File: src/rtl/seg7_mux_counter.sv
// Multiplexed N-digit common-anode 7-segment driver with a cascaded BCD
// up/down counter, programmable tick, clear, and leading-zero blanking.
module seg7_mux_counter #(
  parameter int unsigned CLK_HZ     = 100_000_000,
  parameter int unsigned TICK_HZ    = 1,
  parameter int unsigned REFRESH_HZ = 1000,
  parameter int unsigned DIGITS     = 4,
  parameter bit          BLANK_LZ   = 1'b1
) (
  input  logic                  CLK,
  input  logic                  RST_N,
  input  logic                  EN,
  input  logic                  UP,
  input  logic                  CLR,
  output logic [6:0]            SEG,
  output logic [DIGITS-1:0]     AN,
  output logic                  DP,
  output logic [4*DIGITS-1:0]   VALUE,
  output logic                  WRAP
);

  localparam int unsigned TickDiv = CLK_HZ / TICK_HZ;
  localparam int unsigned SlotDiv = CLK_HZ / REFRESH_HZ;
  localparam int unsigned TickW   = (TickDiv > 1) ? $clog2(TickDiv) : 1;
  localparam int unsigned SlotW   = (SlotDiv > 1) ? $clog2(SlotDiv) : 1;
  localparam int unsigned IdxW    = (DIGITS > 1) ? $clog2(DIGITS) : 1;

  if (TickDiv < 1) begin : g_bad_tick
    $error("CLK_HZ/TICK_HZ must be at least 1");
  end
  if (SlotDiv < 1) begin : g_bad_slot
    $error("CLK_HZ/REFRESH_HZ must be at least 1");
  end
  if (DIGITS < 1 || DIGITS > 8) begin : g_bad_digits
    $error("DIGITS must be in 1..8");
  end

  logic [TickW-1:0]      tick_q;
  logic                  tick;
  logic [SlotW-1:0]      slot_q;
  logic                  slot_end;
  logic [IdxW-1:0]       idx_q;
  logic [4*DIGITS-1:0]   value_q, value_d;
  logic                  wrap_q;
  logic                  carry;
  logic [3:0]            digit;
  logic                  blank;
  logic                  upper_zero;
  logic [6:0]            seg_d;
  logic [DIGITS-1:0]     an_d;

  assign tick     = (tick_q == TickW'(TickDiv - 1));
  assign slot_end = (slot_q == SlotW'(SlotDiv - 1));

  // Tick divider: free-running regardless of EN, restarted by CLR.
  always_ff @(posedge CLK or negedge RST_N) begin
    if (!RST_N) begin
      tick_q <= '0;
    end else if (CLR || tick) begin
      tick_q <= '0;
    end else begin
      tick_q <= tick_q + TickW'(1);
    end
  end

  // Ripple BCD increment/decrement; carry out of the top digit means wrap.
  always_comb begin
    value_d = value_q;
    carry   = 1'b1;
    for (int k = 0; k < DIGITS; k++) begin
      if (carry) begin
        if (UP) begin
          // Non-BCD digits roll to 0 with carry, same as 9.
          if (value_q[4*k +: 4] >= 4'd9) begin
            value_d[4*k +: 4] = 4'd0;
          end else begin
            value_d[4*k +: 4] = value_q[4*k +: 4] + 4'd1;
            carry = 1'b0;
          end
        end else begin
          if (value_q[4*k +: 4] == 4'd0) begin
            value_d[4*k +: 4] = 4'd9;
          end else begin
            value_d[4*k +: 4] = value_q[4*k +: 4] - 4'd1;
            carry = 1'b0;
          end
        end
      end
    end
  end

  // Count register and one-cycle wrap pulse; CLR wins over tick.
  always_ff @(posedge CLK or negedge RST_N) begin
    if (!RST_N) begin
      value_q <= '0;
      wrap_q  <= 1'b0;
    end else if (CLR) begin
      value_q <= '0;
      wrap_q  <= 1'b0;
    end else if (tick && EN) begin
      value_q <= value_d;
      wrap_q  <= carry;
    end else begin
      wrap_q  <= 1'b0;
    end
  end

  // Refresh slot timer and digit mux index.
  always_ff @(posedge CLK or negedge RST_N) begin
    if (!RST_N) begin
      slot_q <= '0;
      idx_q  <= '0;
    end else if (slot_end) begin
      slot_q <= '0;
      idx_q  <= (idx_q == IdxW'(DIGITS - 1)) ? '0 : idx_q + IdxW'(1);
    end else begin
      slot_q <= slot_q + SlotW'(1);
    end
  end

  // Select the current digit, decide blanking, decode segments and anodes.
  always_comb begin
    digit      = 4'd0;
    blank      = 1'b0;
    upper_zero = 1'b1;
    an_d       = '1;
    for (int k = DIGITS - 1; k >= 0; k--) begin
      if (value_q[4*k +: 4] != 4'd0) upper_zero = 1'b0;
      if (IdxW'(k) == idx_q) begin
        digit   = value_q[4*k +: 4];
        an_d[k] = 1'b0;
        if (k != 0) blank = BLANK_LZ && upper_zero;
      end
    end
    case (digit)
      4'd0:    seg_d = 7'h40;
      4'd1:    seg_d = 7'h79;
      4'd2:    seg_d = 7'h24;
      4'd3:    seg_d = 7'h30;
      4'd4:    seg_d = 7'h19;
      4'd5:    seg_d = 7'h12;
      4'd6:    seg_d = 7'h02;
      4'd7:    seg_d = 7'h78;
      4'd8:    seg_d = 7'h00;
      4'd9:    seg_d = 7'h10;
      default: seg_d = 7'h7F;
    endcase
    if (blank) seg_d = 7'h7F;
  end

  // SEG and AN registered together so a digit never shows on the wrong anode.
  always_ff @(posedge CLK or negedge RST_N) begin
    if (!RST_N) begin
      SEG <= 7'h7F;
      AN  <= '1;
    end else begin
      SEG <= seg_d;
      AN  <= an_d;
    end
  end

  assign VALUE = value_q;
  assign WRAP  = wrap_q;
  assign DP    = 1'b1;

endmodule
File: config.mk
export PLATFORM = asap7
export DESIGN_NAME = seg7_mux_counter
export DESIGN_NICKNAME = d
export VERILOG_FILES = /design/src/rtl/seg7_mux_counter.sv
export SDC_FILE = /design/constraint.sdc
export NUM_CORES = 1
export LEC_CHECK = 0
export ABC_CLOCK_PERIOD_IN_PS = 895
export BUFFER_PORTS_ARGS = -buffer_cell BUFx2_ASAP7_75t_R
export CELL_PAD_IN_SITES_DETAIL_PLACEMENT = 1
export CELL_PAD_IN_SITES_GLOBAL_PLACEMENT = 1
export CORE_ASPECT_RATIO = 0.6
export CORE_UTILIZATION = 48
export CORNER = TC
export CTS_CLUSTER_SIZE = 10
export DETAILED_ROUTE_END_ITERATION = 8
export PLACE_DENSITY_LB_ADDON = 0.1
export RECOVER_POWER = 25
export SLEW_MARGIN = 20
export SYNTH_ARGS = -nofsm -noshare
export SYNTH_HDL_FRONTEND = slang
export SYNTH_SLANG_ARGS = --single-unit
export TNS_END_PERCENT = 10
File: constraint.sdc
# times in ps, capacitances in fF
create_clock -name CLK -period 895 [get_ports CLK]
set_clock_uncertainty 20 [all_clocks]
set_input_delay 44.75 -clock CLK [delete_from_list [all_inputs] [get_ports CLK]]
set_output_delay 44.75 -clock CLK [all_outputs]
set_load 0.5 [all_outputs]
# Yosys cells after proc, flatten, opt, wreduce, memory -nomap -nowiden

Memories as Yosys holds them, arrays and structs flattened.
Cells that the tools add are included.

Register bits: 74
Latch bits: 0
Bits in writable memories: 0
Memory bits (read-only): 112
Input port bits: 5
Output and inout bits: 29
Word-level logic and storage cells: 101
Memories kept: 1

Memory list:

| name             | words | bits a word | read ports | clocked after memory_dff | wr ports | RTL line | text |
|---|---|---|---|---|---|---|---|
| (name not given) | 16    | 7           | 1          | 0                        | 0        | 135      | `case (digit)` |

$add $sub $neg: 11
Multipliers: 0
Div/mod/pow operators: 0
$lt $le $gt $ge: 4
Equal/unequal tests: 6
Shift-type cells: 0
Multiplexer cells: 52
Bitwise operators: 0
Reduce and logical (&&, ||, !) cells: 17

Operators with widths:

| operator                                                 | count |
|---|---|
| two-way mux 4 bit                                        | 19 |
| two-way mux 16 bit                                       | 2 |
| adder 27 x 1 -> 27 bit, second input constant            | 1 |
| == test 27 bit, second input constant                    | 1 |
| two-way mux 1 bit                                        | 27 |
| two-way mux 27 bit                                       | 1 |
| adder 17 x 1 -> 17 bit, second input constant            | 1 |
| == test 17 bit, second input constant                    | 1 |
| two-way mux 17 bit                                       | 1 |
| adder 4 x 1 -> 4 bit, second input constant              | 4 |
| greater-or-equal comparator 4 bit, second input constant | 4 |
| zero test 4 bit                                          | 4 |
| subtractor 4 x 1 -> 4 bit, second input constant         | 4 |
| nonzero test 4 bit                                       | 3 |
| nonzero test 2 bit                                       | 4 |
| two-way mux 7 bit                                        | 1 |
| AND reduction 2 bit                                      | 3 |
| == test 2 bit, first input constant                      | 2 |
| adder 2 x 1 -> 2 bit, second input constant              | 1 |
| == test 1 x 2 -> 1 bit, first input constant             | 1 |
| == test 2 bit, second input constant                     | 1 |
| zero test 2 bit                                          | 1 |
| two-way mux 2 bit                                        | 1 |
| logical AND 1 bit                                        | 1 |
| logical OR 1 bit                                         | 1 |

# Depth between registers and ports, before layout

Gate-level depths: netlist of run 1.

Word-level depth: 8
Depth in mapped cells: 8
Gate-level depth less buffers: 6

# Least setup slack after synthesis of run 1

Ideal clock, no wire load.

Path type: flip-flop to flip-flop
Start point: reg tick_q[0]
End point: reg tick_q[23]
Library setup time: 25.5 ps
Arrival time: 320.3 ps
Data required time: 849.5 ps
Path slack: 529.2 ps
Cell stages (with the launch flop): 8
Path buffers: 1
Period minus slack after synthesis: 365.8 ps
Cell sequence: DFFASRHQNx1 > OR4x2 > OR2x6 > OR4x2 > OR4x1 > BUFx6f > OR2x2 > AOI21x1

Longest elaborated chain between the ends: 3
Elaborated cells on any way between the ends: 4
Those cells by class: add/sub: 1; eq/ne: 1; mux: 1; reduce/logical: 1

RTL lines:

| item                                                           | RTL line | text |
|---|---|---|
| start: declaration                                             | 38       | `logic [TickW-1:0] tick_q;` |
| start signal: assignment                                       | 62       | `tick_q <= tick_q + TickW'(1);` |
| branches (longest 2 deep; another with adder 27 x 1 -> 27 bit) | --       |  |
| two-way mux 27 bit (*)                                         | 59       | `end else if (CLR \|\| tick) begin` |

Mark *: on every way between the ends.
A chain may end at the register's enable or synchronous reset.

# Worst setup path in the final report of run 1

Start point: reg tick_q[0]
End point: reg tick_q[24]

Same word-level chain as after synthesis.

==> results of run 1 <==
## through the flow
step | util, % | cell area [um^2]
after floorplan | - | 69.2
after global placement | 52.9 | 71.0
after detailed placement | 52.9 | 71.0
after CTS | 54.2 | 72.8
after global routing | 54.5 | 73.1
final | 54.5 | 73.1
## worst max-delay path, stage by stage, from the launching register on
cell         delay, ps
DFFASRHQNx1         78
OR4x2               63
NOR2x1              26
AND4x1              54
NOR2x1              79
OA211x2             77
## sequential cells by signal, summed over array words and instances (netlist names)
name	cells
VALUE	16
tick_q	27
WRAP	1
AN	4
slot_q	17
idx_q	2
SEG	7
## metal layers
| metal | global-route usage (%) | vias to the layer above | routed length (um) | part of all wire, % |
|---|---|---|---|---|
| M7 | 0 | - | 0 | 0 |
| M4 | 2.24 | 32 | 88 | 7.0 |
| M6 | 0 | 0 | 0 | 0 |
| M3 | 14.4 | 218 | 578 | 46 |
| M1 | - | 1740 | - | - |
| M2 | 21.1 | 2632 | 570 | 45 |
| M5 | 1.29 | 0 | 17 | 1.4 |
## cell usage after synthesis (2+ instances only)
cell type	n	area [um^2]
BUFx2	31	2.26
OAI21x1	21	2.45
AND5x1	4	0.467
NOR2x1	24	2.10
AOI22x1	2	0.292
OR2x2	24	2.10
OA22x2	2	0.292
OR5x1	2	0.233
XOR2x2	13	2.08
INVx1	46	2.01
NAND2x1	39	3.41
NAND3x1	3	0.481
AO221x1	3	0.437
DFFASRHQNx1	74	28.1
AND2x2	18	1.57
OR4x2	2	0.233
OA21x2	15	1.53
AND3x2	2	0.204
OR4x1	16	1.63
OR3x1	25	2.19
AO21x1	24	2.10
OA211x2	23	2.68
OAI22x1	3	0.437
OA222x2	2	0.350
AND4x1	6	0.612
AND3x1	35	3.06
XNOR2x2	8	1.28
AOI21x1	3	0.350
## worst max-delay path by stage
stage	to	slack [ps]	from	depth (start not counted)
after floorplan	tick_q[23]	529	tick_q[0]	7
after global placement	VALUE[10]	489	UP	7
after detailed placement	VALUE[13]	478	UP	7
after CTS	tick_q[25]	487	tick_q[0]	5
after global routing	tick_q[25]	469	tick_q[0]	5
final	tick_q[24]	487	tick_q[0]	5
## report_power, final
part           switching [mW]  internal (mW)  total, mW
logic                 0.00787        0.00277     0.0107
registers            0.000430         0.0561     0.0566
clock network          0.0348         0.0302     0.0650
total                  0.0431         0.0891      0.132
## layout make-up
cell class / instances / area, um^2 / area share, %
Clock inverter: 3 / 0.262 / 0.359
Inverter: 46 / 2.01 / 2.75
Clock buffer: 12 / 1.40 / 1.91
Multi-Input combinational cell: 324 / 33.3 / 45.6
Timing Repair Buffer: 39 / 2.84 / 3.89
Tie cell: 75 / 3.28 / 4.49
Tap cell: 66 / 1.92 / 2.63
Sequential cell: 74 / 28.1 / 38.4
## cells by family after synthesis
kind of cell	after synthesis	share of synthesized area (%)
XOR/XNOR	21	5.11
buffers and inverters	79	6.83
AO/OA/AOI/OAI	100	17.0
other	1	0.0663
flip-flops	74	42.5
AND/OR/NAND/NOR	203	28.4
==> results.md, run 1 <==
- Status: finished clean
- DRT Pass-1 Iters: 3
- H-tree depth: 3
- Diodes inserted: 0
- Post-DRT Antenna Nets: 0
- Fill count: 944
- Hold Path Class: input pin to flop
- PortBufs: 32
- Total GRT Usage: 7.95%
- Crit Path Category: flop to flop
- RSZ-0062 raised after global routing: no
- Hold path startpoint: CLR
- Starting density of the core: 49.1%
- PostCTS Resize Cnt: 0
- Via count: 4622
- Cells after Synth: 478
- Final setup margin: 487 ps
- Fraction of layout cells with a size suffix above 1: 28.8%
- Finished Layout Cells: 639
- Max Cap Viol: 0
- Root Buffer Master: BUFx4
- Place WS: 478 ps
- CTS sink cnt: 74
- Final setup violation count: 0
- Arrival @ worst endpoint: 445 ps
- Post-layout minimum cycle time: 408 ps
- Commonest non-fill, non-tap cell in the layout: TIEHIx1
- Fin Hold WS: 10.1 ps
- Hold Path Stages: 4
- Syn-to-layout area delta: 10.9%
- Clk buf depth: 2
- Worst-margin pin slew: 189 ps
- Achievable clock frequency: 2450 MHz
- Syn avg cell area: 0.138 um^2
- DR iter-0 viols: 91
- Dominant synthesized flop cell: DFFASRHQNx1
- Mapped cell area: 65.9 um^2
- Reg2Reg Launch Point: tick_q[0]
- Worst r2r path cells: 5
- Die Footprint: 190 um^2
- Clock Latency Late Sink: 64 ps
- Worst reg2reg path endpoint: tick_q[24]
- Avg WL per Cell: 1.96 um
- Sequential element share of the synthesized area: 42.5%
- Final Power: 0.132 mW
- Peak VDD IR: 727 uV
- Synth unique cells: 36
- # rows: 33
- Largest net degree at the start of global routing: 75
- Power per cell area: 1810 mW/mm^2
- CTS Hold Bufs: 1
- Register bit total from synthesis: 74
- First-pass GRT wire length: 2010 um
- Final Hold Viols: 0
- CTS tree: built
- Routability cong.: 0.563
- Die height: 11.1 um
- Vias in the first global route: 4139
- Final wirelength: 1260 um
- Clk slew on worst S/H paths: 24 ps
- Critical Path RT: 932 ps
- Crit Path Max Fanout: 23
- HPWL after DPL: 903 um
- Total I/O pin count: 34
- Rel. slew slack: 40.8%
- Gr ovfl total: 0
- Core area: 134 um^2
- DRC Markers: 0
- Die width: 17.1 um
- Final slew viol count: 0
- Startpoint types: flop
- Commonest non-fill, non-tap cells in the layout: TIEHIx1 (75), DFFASRHQNx1 (74), INVx1 (46)
- Post-layout net count: 574
- Setup_tns: 0 ps
- YS warnings: 1
- Post-synth ARST share: 100%
- Part of the cycle the worst path needs: 45.6%
- Num CTS Buffers: 9
- Hold Path End: VALUE[10]
- Setup slack, reg-to-reg: 487 ps
- Leakage: 58.2 nW
- Via density: 7.23
- # Post-CTS Setup Buffers: 0
- Crit path capture type: flop
- Placed insts: 618
Power figures use the tool's default switching activity.
==> inputs of run 2 (changes only) <==
- ABC_AREA: default -> 1
- ABC_CLOCK_PERIOD_IN_PS: 895 -> 370
- CORE_UTILIZATION: 48 -> 45
- clock period: 895 -> 370 ps (I/O delays scaled with it)
==> run 2 against run 1 <==
  * Count of clock-buffer cells in the layout shrank 1
  * Worst hold slack lost 6.1 ps
  * Flip-flop and latch count is the same
  * Combinational power grew to 10 times the previous value
  * Core utilization shrank 2.7 points
  * Critical path type unchanged
==> results.md, run 2 <==
- Peak VDD IR: 2240 uV (+210%)
- Yosys top cell by area: DFFASRHQNx1
- # rows: 36 (+9.1%)
- Root Buffer Master: BUFx4
- Crit Path Category: flop to flop
- Cells after Synth: 533 (+12%)
- Power per cell area: 5210 mW/mm^2 (+190%)
- Dominant synthesized flop cell: DFFASRHQNx1
- Leakage: 58.6 nW (+0.75%)
- Largest net degree at the start of global routing: 40 (-47%)
- DRC Markers: 0 (unchanged)
- Gr ovfl total: 0 (unchanged)
- Register bit total from synthesis: 74 (unchanged)
- Crit path capture type: flop
- PortBufs: 32 (unchanged)
- Vias in the first global route: 4610 (+11%)
- Die height: 11.8 um (+6.7%)
- Setup_tns: 0 ps (unchanged)
- Final setup margin: 38.7 ps (-448 ps)
- Fraction of layout cells with a size suffix above 1: 24.4% (-4.4 points)
- Final setup violation count: 0 (unchanged)
- Part of the cycle the worst path needs: 89.5% (+44 points)
- Startpoint types: flop
- Syn avg cell area: 0.136 um^2 (-1.6%)
- Most frequent cell after synthesis: INVx1
- Diodes inserted: 0 (unchanged)
- Status: finished clean
- Final Hold Viols: 0 (unchanged)
- Commonest non-fill, non-tap cell in the layout: INVx1
- Via density: 6.73 (-7.0%)
- Mapped cell area: 72.3 um^2 (+9.7%)
- Place WS: 36.6 ps (-441 ps)
- Crit Path Max Fanout: 6 (-74%)
- Clock Latency Late Sink: 65 ps (about the same)
- Synth area leaders: DFFASRHQNx1 (39%), NAND2x1 (7.9%), NOR2x1 (6.5%)
- Post-DRT Antenna Nets: 0 (unchanged)
- Routability cong.: 0.543 (-3.5%)
- Avg WL per Cell: 1.94 um (-1.3%)
- Critical Path RT: 409 ps (-522 ps)
- Post-synth ARST share: 100% (unchanged)
- Die width: 18.4 um (+7.2%)
- YS warnings: 1 (unchanged)
- Arrival @ worst endpoint: 371 ps (-74 ps)
- CTS sink cnt: 74 (unchanged)
- Final slew viol count: 0 (unchanged)
- Achievable clock frequency: 3020 MHz (+23%)
- Starting density of the core: 45.6% (-3.5 points)
- Commonest non-fill, non-tap cells in the layout: INVx1 (80), TIEHIx1 (75), DFFASRHQNx1 (74)
- First-pass GRT wire length: 2340 um (+17%)
- RSZ-0062 raised after global routing: no
- Total GRT Usage: 8.35% (+0.40 points)
- Clk buf depth: 2 (unchanged)
- Post-layout net count: 664 (+16%)
- Post-layout minimum cycle time: 331 ps (-76.8 ps)
- Sequential element share of the synthesized area: 38.8% (-3.8 points)
- Synth unique cells: 40 (+11%)
- Rel. slew slack: 43.6% (+2.8 points)
- Core area: 159 um^2 (+18%)
- CTS tree: built
- Via count: 4952 (+7.1%)
- Worst-margin pin slew: 180 ps (-8.94 ps)
- Clk slew on worst S/H paths: 26 ps (+3 ps)
- Max Cap Viol: 0 (unchanged)
- Syn-to-layout area delta: 13.4%
- Final wirelength: 1430 um (+14%)
- Num CTS Buffers: 9 (unchanged)
- Hold Path Class: input pin to flop
- Number of flip-flops in the largest register: 27 (unchanged)
- Fill count: 1124 (+19%)
- Die Footprint: 217 um^2 (+14%)
- Most flops, register: tick_q
- Total I/O pin count: 34 (unchanged)
- HPWL after DPL: 1090 um (+20%)
- DRT Pass-1 Iters: 2 (-1)
- # Post-CTS Setup Buffers: 0 (unchanged)
- H-tree depth: 3 (unchanged)
- Post-synth top area share: 38.8% (-3.8 points)
- Synth top cells by count: INVx1 (80), DFFASRHQNx1 (74), NAND2x1 (65)
- DR iter-0 viols: 94 (+3.3%)
[run 2: what timing repair did]
item / CTS / global route
gates resized for setup: 0 / 0
hold buffers: 10 / 0
hold endpoints to repair: 35 / 0
[run 2: worst paths after layout]
check	from	endpoint	slack, ps	cells after the start
hold / removal	EN	VALUE[2]	4	5
setup reg to reg	VALUE[0]	VALUE[10]	39	10
max in group asynchronous	RST_N	AN[2]	228	6
setup / recovery	VALUE[0]	VALUE[10]	39	10
min in group asynchronous	RST_N	slot_q[3]	31	6
hold reg to reg	slot_q[0]	slot_q[0]	34	0
[run 2: routing by layer]
layer / wire (um) / GRT usage (%) / up-vias
M1: - / - / 1873
M2: 689 / 22.9 / 2835
M3: 613 / 14.6 / 217
M4: 99 / 2.20 / 27
M5: 24 / 1.48 / 0
M6: 0 / 0 / 0
M7: 0 / 0 / -
[run 2: final cells by class]
type	instances	area (um^2)	area share, %
clock buffers	11	1.20	1.46
clock inverters	5	0.452	0.551
inverters	92	4.30	5.25
multi-input cells	354	38.6	47.1
flip-flops and latches	74	28.1	34.2
well taps	72	2.10	2.56
tie cells	75	3.28	4.00
repair buffers	53	3.99	4.87
[run 2: worst max-delay path, stage by stage (launching register included)]
cell         delay, ps
DFFASRHQNx1         86
NAND2x2             35
NOR2x2              17
AOI21x1             23
INVx1               20
NAND2x1             20
NOR2x2              22
NAND2x2             23
NAND2x2             22
NAND2x1             23
OAI21x1             13
[run 2: kinds of logic (layout without fill, tap and decap cells)]
group / after synthesis / count (layout) / synth area share, %
compound gates: 104 / 104 / 15.9
xor+xnor: 11 / 11 / 2.46
buf+inv: 104 / 161 / 7.76
flops: 74 / 74 / 38.8
other cells: 1 / 75 / 0.0605
simple gates: 239 / 239 / 35.0
[run 2: report_power, final]
group / internal [mW] / switching, mW / total (mW)
clock: 0.0649 / 0.0933 / 0.158
combinational: 0.0393 / 0.0673 / 0.107
sequential: 0.154 / 0.00830 / 0.162
total: 0.258 / 0.169 / 0.427
[run 2: through the flow]
stage          area (um^2)  hold slack (ps)  total power [mW]  util [%]  instances
6_report              82.0             4.02             0.427      51.7        736
4_1_cts               82.1             3.26             0.431      51.8        736
2_1_floorplan         75.6            -28.2             0.248         -        607
3_3_place_gp          79.7             25.6             0.271      50.3        710
3_5_place_dp          79.7             25.9             0.272      50.3        710
5_1_grt               82.0             4.72             0.445      51.7        736
